File: src/rtl/div_nat_seq_if.sv
// Handshake bundle for div_nat_seq.
//   request : in_valid / in_ready, dividend (N+M bits), divisor (N bits)
//   response: out_valid / out_ready, q (M bits), r (N bits), ow
// master modport is the requester/consumer side, slave is the divider.
interface div_nat_seq_if #(
   parameter int N = 8,
   parameter int M = 8
);
   logic           in_valid;
   logic           in_ready;
   logic [N+M-1:0] dividend;
   logic [N-1:0]   divisor;
   logic           out_valid;
   logic           out_ready;
   logic [M-1:0]   q;
   logic [N-1:0]   r;
   logic           ow;

   modport master (
      output in_valid, dividend, divisor, out_ready,
      input  in_ready, out_valid, q, r, ow
   );

   modport slave (
      input  in_valid, dividend, divisor, out_ready,
      output in_ready, out_valid, q, r, ow
   );
endinterface

File: src/rtl/div_nat_seq.sv
// Sequential restoring divider for naturals: dividend = divisor*q + r, r < divisor.
// One quotient bit per clock, valid/ready handshake on both sides.
// Ports:
//   clock  - system clock, rising edge
//   reset_ - synchronous active-low reset
//   bus    - div_nat_seq_if.slave (in_valid/in_ready/dividend/divisor,
//            out_valid/out_ready/q/r/ow)
// Optional build macro DIV_ROUND_NEAREST_EN: round the quotient to nearest
// (one extra ROUND cycle, saturates with ow=1 when q is already all ones).
//
// state | meaning
// IDLE  | waiting for an operation, in_ready=1
// CALC  | one restoring step per edge, M edges total
// ROUND | optional round-to-nearest adjust (DIV_ROUND_NEAREST_EN only)
// DONE  | result presented, held until out_ready
module div_nat_seq #(
   parameter int N = 8,
   parameter int M = 8
) (
   input  logic          clock,
   input  logic          reset_,
   div_nat_seq_if.slave  bus
);
   localparam int CW = (M > 1) ? $clog2(M) : 1;

   typedef enum logic [1:0] {
      IDLE  = 2'd0,
      CALC  = 2'd1,
      DONE  = 2'd2,
      ROUND = 2'd3
   } state_t;

   state_t         state, state_nx;
   logic [N-1:0]   x_reg, x_nx;
   logic [N-1:0]   r_reg, r_nx;
   logic [M-1:0]   q_reg, q_nx;
   logic [CW-1:0]  cnt, cnt_nx;
   logic           ow_reg, ow_nx;
   logic [N:0]     t_val;
   logic [N-1:0]   r_sub;
   logic           err;

   always_ff @(posedge clock) begin
      if (!reset_) begin
         state  <= IDLE;
         x_reg  <= '0;
         r_reg  <= '0;
         q_reg  <= '0;
         cnt    <= '0;
         ow_reg <= 1'b0;
      end else begin
         state  <= state_nx;
         x_reg  <= x_nx;
         r_reg  <= r_nx;
         q_reg  <= q_nx;
         cnt    <= cnt_nx;
         ow_reg <= ow_nx;
      end
   end

   always_comb begin
      state_nx = state;
      x_nx     = x_reg;
      r_nx     = r_reg;
      q_nx     = q_reg;
      cnt_nx   = cnt;
      ow_nx    = ow_reg;
      // Partial remainder shifted left with the next dividend bit from Q's MSB.
      t_val    = {r_reg, q_reg[M-1]};
      // The true difference always fits in N bits, so modulo-N subtraction is exact.
      r_sub    = t_val[N-1:0] - x_reg;
      // Quotient overflows M bits exactly when the upper dividend half >= divisor.
      err      = (bus.divisor == '0) || (bus.dividend[N+M-1:M] >= bus.divisor);

      case (state)
         IDLE: begin
            if (bus.in_valid) begin
               x_nx = bus.divisor;
               if (err) begin
                  q_nx     = '1;
                  r_nx     = '0;
                  ow_nx    = 1'b1;
                  state_nx = DONE;
               end else begin
                  r_nx     = bus.dividend[N+M-1:M];
                  q_nx     = bus.dividend[M-1:0];
                  cnt_nx   = CW'(M - 1);
                  ow_nx    = 1'b0;
                  state_nx = CALC;
               end
            end
         end
         CALC: begin
            if (t_val >= {1'b0, x_reg}) begin
               r_nx = r_sub;
               q_nx = {q_reg[M-2:0], 1'b1};
            end else begin
               r_nx = t_val[N-1:0];
               q_nx = {q_reg[M-2:0], 1'b0};
            end
            cnt_nx = cnt - CW'(1);
            if (cnt == '0) begin
`ifdef DIV_ROUND_NEAREST_EN
               state_nx = ROUND;
`else
               state_nx = DONE;
`endif
            end
         end
`ifdef DIV_ROUND_NEAREST_EN
         ROUND: begin
            // 2r >= X means the fractional part is at least one half.
            if ({r_reg, 1'b0} >= {1'b0, x_reg}) begin
               if (&q_reg) begin
                  ow_nx = 1'b1;
               end else begin
                  q_nx = q_reg + M'(1);
               end
            end
            state_nx = DONE;
         end
`endif
         DONE: begin
            if (bus.out_ready) begin
               state_nx = IDLE;
            end
         end
         default: begin
            state_nx = IDLE;
         end
      endcase
   end

   assign bus.in_ready  = (state == IDLE);
   assign bus.out_valid = (state == DONE);
   // Working registers are only exposed while a finished result is presented.
   assign bus.q         = (state == DONE) ? q_reg  : '0;
   assign bus.r         = (state == DONE) ? r_reg  : '0;
   assign bus.ow        = (state == DONE) ? ow_reg : 1'b0;
endmodule

File: src/flat_wrapper.sv
// flat-port wrapper written by rule: the top's interface ports become plain ports
module div_nat_seq_flat 
#(
   parameter int N = 8,
   parameter int M = 8
)
  (clock, reset_, bus_in_valid, bus_dividend, bus_divisor, bus_out_ready, bus_in_ready, bus_out_valid, bus_q, bus_r, bus_ow);
  div_nat_seq_if #(.N(N), .M(M)) bus_i ();
  input  logic clock;
  input  logic reset_;
  input wire logic [$bits(bus_i.in_valid)-1:0] bus_in_valid;
  input wire logic [$bits(bus_i.dividend)-1:0] bus_dividend;
  input wire logic [$bits(bus_i.divisor)-1:0] bus_divisor;
  input wire logic [$bits(bus_i.out_ready)-1:0] bus_out_ready;
  output wire logic [$bits(bus_i.in_ready)-1:0] bus_in_ready;
  output wire logic [$bits(bus_i.out_valid)-1:0] bus_out_valid;
  output wire logic [$bits(bus_i.q)-1:0] bus_q;
  output wire logic [$bits(bus_i.r)-1:0] bus_r;
  output wire logic [$bits(bus_i.ow)-1:0] bus_ow;
  assign bus_i.in_valid = bus_in_valid;
  assign bus_i.dividend = bus_dividend;
  assign bus_i.divisor = bus_divisor;
  assign bus_i.out_ready = bus_out_ready;
  assign bus_in_ready = bus_i.in_ready;
  assign bus_out_valid = bus_i.out_valid;
  assign bus_q = bus_i.q;
  assign bus_r = bus_i.r;
  assign bus_ow = bus_i.ow;
  div_nat_seq #(.N(N), .M(M)) u_core (.clock(clock), .reset_(reset_), .bus(bus_i));
endmodule
File: config.mk
export PLATFORM = asap7
export DESIGN_NAME = div_nat_seq_flat
export DESIGN_NICKNAME = d
export VERILOG_FILES = /design/src/rtl/div_nat_seq_if.sv /design/src/rtl/div_nat_seq.sv /design/src/flat_wrapper.sv
export SDC_FILE = /design/constraint.sdc
export NUM_CORES = 1
export LEC_CHECK = 0
export BUFFER_PORTS_ARGS = -buffer_cell BUFx4_ASAP7_75t_R
export CORE_AREA = 1.5 1.5 10.8 11
export CORNER = TC
export DETAILED_ROUTE_END_ITERATION = 10
export DIE_AREA = 0 0 12.3 12.5
export PLACE_DENSITY = 0.64
export SLEW_MARGIN = 40
export SYNTH_ARGS = -nofsm -noshare
export SYNTH_HDL_FRONTEND = slang
export SYNTH_SLANG_ARGS = --single-unit
File: constraint.sdc
# times in ps, capacitances in fF
create_clock -name clock -period 320 [get_ports clock]
set_input_delay 16 -clock clock [delete_from_list [all_inputs] [get_ports clock]]
set_output_delay 16 -clock clock [all_outputs]
set_load 1 [all_outputs]
Word level (Yosys, flattened, before mapping)

Index checks and enable logic that the tools add are counted.

Muxes and demuxes: 20
Magnitude comparators: 2
Add/subtract/negate cells: 2
Eq/ne operators: 6
Reduce and logical (&&, ||, !) cells: 9

Operators with widths:

| cell                                                               | count |
|---|---|
| 8-bit two-way mux                                                  | 7 |
| 8-bit one-hot mux with 2 select lines                              | 2 |
| 9-bit by 8-bit greater-or-equal comparator with 1-bit output       | 1 |
| 8-bit greater-or-equal comparator                                  | 1 |
| 8-bit zero test                                                    | 1 |
| 2-bit two-way mux                                                  | 4 |
| 8-bit subtractor                                                   | 1 |
| 3-bit two-way mux                                                  | 2 |
| 2-bit != test, second input constant                               | 3 |
| 2-bit one-hot mux with 3 select lines                              | 1 |
| 3-bit one-hot mux with 2 select lines                              | 1 |
| 3-bit AND reduction                                                | 2 |
| 2-bit AND reduction                                                | 2 |
| 3-bit zero test                                                    | 1 |
| 1-bit two-way mux                                                  | 3 |
| 3-bit by 1-bit subtractor with 3-bit output, second input constant | 1 |
| 2-bit by 1-bit == test with 1-bit output, second input constant    | 1 |
| 2-bit == test, second input constant                               | 1 |
| 2-bit zero test                                                    | 1 |
| 2-bit by 1-bit != test with 1-bit output, second input constant    | 1 |
| 2-bit nonzero test                                                 | 1 |
| 1-bit logical OR                                                   | 1 |

Register bits: 30
Output and inout port bits: 19
Logic and storage cells: 45
Input port bits: 28

Depth between registers and ports, before layout

Gate-level depths: netlist (run 1).

Depth in word-level cells: 5
Mapped depth: 9
Gate-level depth less buffers: 9

Worst setup path after synthesis (run 1)

No wires, ideal clock.

Kind: reg2reg
Start: register u_core.r_reg[0]
End: register u_core.r_reg[3]
Clock period less this slack: 301.4 ps
Stages on the path, launching flop included: 9
Data arrival time: 281.6 ps
Buffers on the path: 1
Setup time: 19.7 ps
Path slack: 18.6 ps
Required time: 300.3 ps
Path through: DFFHQNx1 > INVx1 > OA211x2 > OR3x2 > AND4x2 > NOR2x2 > BUFx6f > OA211x2 > OA31x2

Longest elaborated chain between the ends: 3
Elaborated cells between the ends (all ways): 4
Those cells by class: add/sub: 1; order compare: 1; mux: 2

RTL lines:

| element                                                                                                 | RTL line                             | source |
|---|---|---|
| start, declared                                                                                         | div_nat_seq.sv:35                    | `logic [N-1:0] r_reg, r_nx;` |
| start signal, assigned                                                                                  | div_nat_seq.sv:54                    | `r_reg <= r_nx;` |
| 8-bit subtractor / 9-bit by 8-bit greater-or-equal comparator with 1-bit output (equally long branches) | div_nat_seq.sv:71, div_nat_seq.sv:94 |  |
| 8-bit two-way mux (*)                                                                                   | div_nat_seq.sv:94                    | `if (t_val >= {1'b0, x_reg}) begin` |
| 8-bit one-hot mux with 2 select lines (*)                                                               | div_nat_seq.sv:75                    | `case (state)` |

Every way passes the cells marked *; elsewhere a longest branch is shown, timed or not.
A chain may end at the register's enable or synchronous reset.

Worst setup path after layout (run 1)

Start: register u_core.r_reg[5]
End: register u_core.r_reg[4]

Longest elaborated chain between the ends: 3

RTL lines:

| element                                                      | RTL line |
|---|---|
| 9-bit by 8-bit greater-or-equal comparator with 1-bit output | div_nat_seq.sv:94 |
| 8-bit two-way mux                                            | div_nat_seq.sv:94 |
| 8-bit one-hot mux with 2 select lines                        | div_nat_seq.sv:75 |

Every way passes these cells.

==> results.toml, run 1 <==
[critical_path]
cp_top_family = "compound AO/OA/AOI/OAI gates"
critPathKind = "register to register"
path_max_fanout = 11
path_buf_inv = 1
cp.required_ps = 359
worstPathArrival_ps = 346
max_stage_delay_ps = 69
crit_path_top_delay_cell = "DFFHQNx1"
path_cells = "INVx1 -> AO22x1 -> AO221x2 -> AO21x2 -> NOR2x2 -> OA211x2 -> OA31x2"
crit_path_end_kind = "register"
critPathLaunchType = "register"

[power]
p_leak_nw = 35.5
power_density_nw_per_um2 = 10500
ir_drop_v = 0.00280
power.total_w = 0.000431

[synthesis]
syn_area_um2 = 33.6
syn_area_per_cell_um2 = 0.125
synth_warnings = 1
synth_seq_area_share_pct = 26.0
syn-num-nets = 298
ys_ff_latch = 30
ys_types = 44
synth.top_cell.area_share_pct = 26.0
synthCells = 269
synth_flop_cell = "DFFHQNx1"
yosys-top-cells-count = "DFFHQNx1 (30), OA21x2 (30), INVx1 (27), AND3x1 (17)"
yosys.area.top_type = "DFFHQNx1"
synth_area_leaders = "DFFHQNx1 (26%), OA21x2 (9.1%), OA211x2 (5.6%)"
async_flop_share_pct = 0

[timing]
period_needed_ps = 307
fmax_mhz = 3260
tightest_slew_ps = 123
setup_viol = 0
fin_hold_ws_ps = 4.14
relSlewSlack_pct = 61.5
finalClockSkew_ps = 4.56
fin_tns_setup_ps = 0
min_period_over_period_pct = 95.9
finalHoldViolCount = 0
final_max_slew_viol_count = 0
rsz0062_at_grt = "no"

[detailed_routing]
num_vias = 2727
drc = 0
viasPerCell = 6.97
ant_nets = 0
wl_per_cell_um = 2.03
wl_um = 795
firstDrtPassIters = 4
drt_iter0_drc = 67

[flow_run]
max-cap-violations = 0

[layout]
fillers = 472
n_antenna_cell = 0
drive_gt1_share_pct = 52.0
utilization_pct = 48.0
postLayoutCellArea_um2 = 40.9
multiInputGateArea_um2 = 22.4
regArea_um2 = 8.75
layout.nets = 352
area_delta_synth_final_pct = 21.7

[clocking]
h-tree-depth = 2
cts_buffer_depth = 2
cts_root_buf = "BUFx2"
clkTransAtPathRegs_ps = 31
cts_tree = "done"
clk-insertion-delay-late_ps = 51
cts_inserted_buffers = 5
cts.sinks = 30

[global_route]
grt_pass1_vias = 2605
grt_max_degree = 31
grt_pass1_wl_um = 1260
grt_usage_pct = 6.41
grt-ovfl-total = 0

[place]
gp_routability_congestion = 0.551
place_area_um2 = 39.9
portBuffers = 46
place_hpwl_um = 605

[floorplan]
core_area_um2 = 85.3
die_area_um2 = 154
ios = 47
die_height_um = 12.5
rows = 34
die_w_um = 12.3
initial_utilization_pct = 39.4

[outcome]
outcome = "complete, no violations"

[worst_hold_path]
hold_class = "primary input to register"
stage by stage:
step | instances | setup WS [ps]
floorplan | 269 | 18.6
global placement | 379 | 23.1
detailed placement | 379 | 19.2
CTS | 387 | 14.4
global route | 391 | 6.77
finish | 391 | 13.2
worst paths after layout:
| kind | from | end | slack, ps | cells after the start |
|---|---|---|---|---|
| max | u_core.r_reg[5]$_SDFFE_PN0P_ | u_core.r_reg[4]$_SDFFE_PN0P_ | 13 | 7 |
| min | bus_divisor[7] | u_core.x_reg[7]$_SDFFE_PN0P_ | 4 | 2 |
| max reg2reg | u_core.r_reg[5]$_SDFFE_PN0P_ | u_core.r_reg[4]$_SDFFE_PN0P_ | 13 | 7 |
| min reg2reg | u_core.cnt[1]$_SDFFE_PN0P_ | u_core.cnt[1]$_SDFFE_PN0P_ | 55 | 1 |
placed cells by master (no fill, tap or decap), types with 3 or more instances in the layout:
cell,netlist,routed
AND2x2,16,16
AND3x1,17,17
AO21x1,11,11
AO221x1,4,4
AO22x1,5,5
AO32x1,5,5
BUFx2,8,10
BUFx3,3,10
BUFx4,1,46
DFFHQNx1,30,30
INVx1,27,27
NAND2x1,16,15
NOR2x1,10,10
NOR3x1,4,4
OA211x2,16,16
OA21x2,30,30
OA31x2,6,6
OAI21x1,3,3
OAI22x1,7,7
OR2x2,4,4
OR3x1,8,8
XNOR2x2,7,7
XOR2x2,4,4
metal layers:
layer  share of wire (%)  wire [um]  vias up  track usage (%)
M1                     -          -     1062                -
M2                    39        307     1470             13.9
M3                    48        383      159             13.0
M4                   8.7         69       36             2.11
M5                   4.4         35        0             2.04
M6                     0          0        0                0
M7                     0          0        -                0
power by group:
group | switching (W) | internal, W
clock | 0.0000398 | 0.0000229
combinational | 0.000104 | 0.000113
sequential | 0.0000178 | 0.000134
total | 0.000161 | 0.000270
logic make-up after synthesis:
logic type,count (synthesis),share of synthesized area [%]
compound gates,95,34.2
simple gates,84,24.0
buf+inv,43,7.63
flops,30,26.0
xor+xnor,13,6.29
fa+ha+maj,4,1.82
timing repair:
item / 4_1_cts / 5_1_grt
setup buffers: 0 / 0
hold buffers: 1 / 4
endpoints found under the setup margin: 0 / 1
endpoints found under the hold margin: 1 / 4
resized for setup: 0 / 1
cell type report:
class	instances	area share, %
Multi-Input combinational cell	196	54.7
Tap cell	68	4.85
Clock inverter	1	0.178
Clock buffer	6	1.18
Sequential cell	30	21.4
Timing Repair Buffer	61	14.5
Inverter	29	3.24
Note: power is estimated with default switching activity, not from simulation.
==> inputs of run 2 (changes only) <==
--- a/config.mk
+++ b/config.mk
@@ -10,7 +10,7 @@
 export CORNER = TC
 export DETAILED_ROUTE_END_ITERATION = 10
 export DIE_AREA = 0 0 12.3 12.5
-export PLACE_DENSITY = 0.64
+export PLACE_DENSITY = 0.67
 export SLEW_MARGIN = 40
 export SYNTH_ARGS = -nofsm -noshare
 export SYNTH_HDL_FRONTEND = slang
==> run 2 against run 1 <==
Compared with the run above:
- non-clock buffer count did not move
- combinational power barely moved
- via count fell by 0.51%
- die area did not move
- cell area fell by 0.18%
- global-route usage fell by 0.14 points
- worst setup slack improved by 3.8 ps
- wire length fell by 2.5%
- core utilization fell by 0.086 points
- critical endpoint is now u_core.r_reg[5]$_SDFFE_PN0P_
- highest routed layer unchanged
==> results.toml, run 2 (same netlist as run 1, synthesis figures left out) <==
[critical_path]
ff2ff_path_depth = 7
cp.required_ps = 358
worstPathArrival_ps = 341
rrSetupSlack_ps = 17
path_max_fanout = 11
critPathKind = "register to register"
worst_r2r_endpoint = "u_core.r_reg[5]$_SDFFE_PN0P_"
crit_path_end_kind = "register"
critPathLaunchType = "register"
r2r_start = "u_core.q_reg[7]$_SDFFE_PN0P_"

[power]
combPwrFrac_pct = 50.2
power_frac_seq_pct = 35.2
power_density_nw_per_um2 = 10500
pwr-share-clk_pct = 14.6
netSwitchingFraction_pct = 37.2
p_leak_nw = 35.3
ir_drop_v = 0.00233
power.switching_w = 0.000159
p_int_w = 0.000269

[layout]
postLayoutCellArea_um2 = 40.8
multiInputGateArea_um2 = 22.3
regArea_um2 = 8.75
fillers = 473
final_common_cell = "BUFx4"
final_cell_mix = "BUFx4 (46), OA21x2 (30), DFFHQNx1 (30), INVx1 (27), AND3x1 (17)"
layout.nets = 352
area_delta_synth_final_pct = 21.5
n_antenna_cell = 0
drive_gt1_share_pct = 51.7

[floorplan]
initial_utilization_pct = 39.4
die_height_um = 12.5
die_w_um = 12.3
rows = 34
core_area_um2 = 85.3
die_area_um2 = 154
ios = 47

[global_route]
grt_pass1_wl_um = 1230
grt_pass1_vias = 2548
grt_max_degree = 31
grt_usage_pct = 6.27
grt-ovfl-total = 0

[worst_hold_path]
whs_path_depth = 4
hold_class = "primary input to register"
hp-start = "bus_out_ready"
hold_path_end = "u_core.state[1]$_SDFFE_PN0P_"

[timing]
finalClockSkew_ps = 4.77
relSlewSlack_pct = 62.8
fmax_mhz = 3300
tightest_slew_ps = 119
rsz0062_at_grt = "no"
min_period_over_period_pct = 94.7
fin_hold_ws_ps = 10.7
setup_ws_ps = 17.0
final_max_slew_viol_count = 0
setup_viol = 0
finalHoldViolCount = 0
fin_tns_setup_ps = 0
period_needed_ps = 303

[detailed_routing]
drc = 0
ant_nets = 0
viasPerCell = 6.94
wl_um = 775
drt_iter0_drc = 64
firstDrtPassIters = 4
wl_per_cell_um = 1.98
num_vias = 2713

[clocking]
cts_root_buf = "BUFx2"
h-tree-depth = 2
cts_tree = "done"
clk-insertion-delay-late_ps = 52
cts_buffer_depth = 2
postCtsSetupRepairBufs = 0
cts.sinks = 30
cts_inserted_buffers = 5
clkTransAtPathRegs_ps = 31

[place]
place_hpwl_um = 584
pre_cts_slack_ps = 18.5
gp_routability_congestion = 0.573
place_area_um2 = 39.8
portBuffers = 46

[outcome]
outcome = "complete, no violations"

[flow_run]
max-cap-violations = 0
[run 2: per-stage QoR]
step           total power, W  util (%)  instances
4_1_cts              0.000428      47.5        386
5_1_grt              0.000443      47.9        391
2_1_floorplan        0.000336         -        269
3_5_place_dp         0.000368      46.7        378
3_3_place_gp         0.000368      46.7        378
6_report             0.000429      47.9        391
[run 2: power by group through the flow]
stage | sequential (W) | combinational, W | clock, W
3_5_place_dp | 0.000156 | 0.000213 | 0
2_1_floorplan | 0.000154 | 0.000182 | 0
6_report | 0.000151 | 0.000215 | 0.0000626
3_3_place_gp | 0.000156 | 0.000213 | 0
5_1_grt | 0.000152 | 0.000225 | 0.0000658
4_1_cts | 0.000151 | 0.000214 | 0.0000626
[run 2: worst max-delay path by stage]
stage / start / endpoint / slack, ps / cells after the start
finish: u_core.q_reg[7]$_SDFFE_PN0P_ / u_core.r_reg[5]$_SDFFE_PN0P_ / 17 / 7
global route: u_core.state[1]$_SDFFE_PN0P_ / bus_q[4] / 6 / 4
CTS: u_core.state[1]$_SDFFE_PN0P_ / bus_q[1] / 17 / 4
detailed placement: u_core.r_reg[5]$_SDFFE_PN0P_ / u_core.r_reg[5]$_SDFFE_PN0P_ / 19 / 7
global placement: u_core.r_reg[5]$_SDFFE_PN0P_ / u_core.r_reg[4]$_SDFFE_PN0P_ / 23 / 7
floorplan: u_core.r_reg[0]$_SDFFE_PN0P_ / u_core.r_reg[3]$_SDFFE_PN0P_ / 19 / 8
[run 2: repair_timing]
action,4_1_cts,5_1_grt
resized for setup,0,0
hold buffers,1,5
hold endpoints to repair,1,5
setup endpoints to repair,0,0
[run 2: area by class of cell]
class | count | area share [%]
Clock buffer | 6 | 1.18
Timing Repair Buffer | 61 | 14.5
Clock inverter | 1 | 0.179
Inverter | 29 | 3.25
Tap cell | 68 | 4.86
Multi-Input combinational cell | 196 | 54.6
Sequential cell | 30 | 21.4
[run 2: worst max-delay path: stages (launching register included)]
cell      delay, ps
DFFHQNx1         69
INVx1            20
OA222x2          32
OR3x2            40
AND4x2           30
NOR2x2           30
AO32x1           38
OA31x2           28
[run 2: metal layers]
metal / global-route usage, % / routed length, um / up-vias
M3: 13.2 / 387 / 150
M4: 1.85 / 58 / 40
M2: 13.0 / 288 / 1463
M5: 2.37 / 40 / 0
M7: 0 / 0 / -
M6: 0 / 0 / 0
M1: - / - / 1060
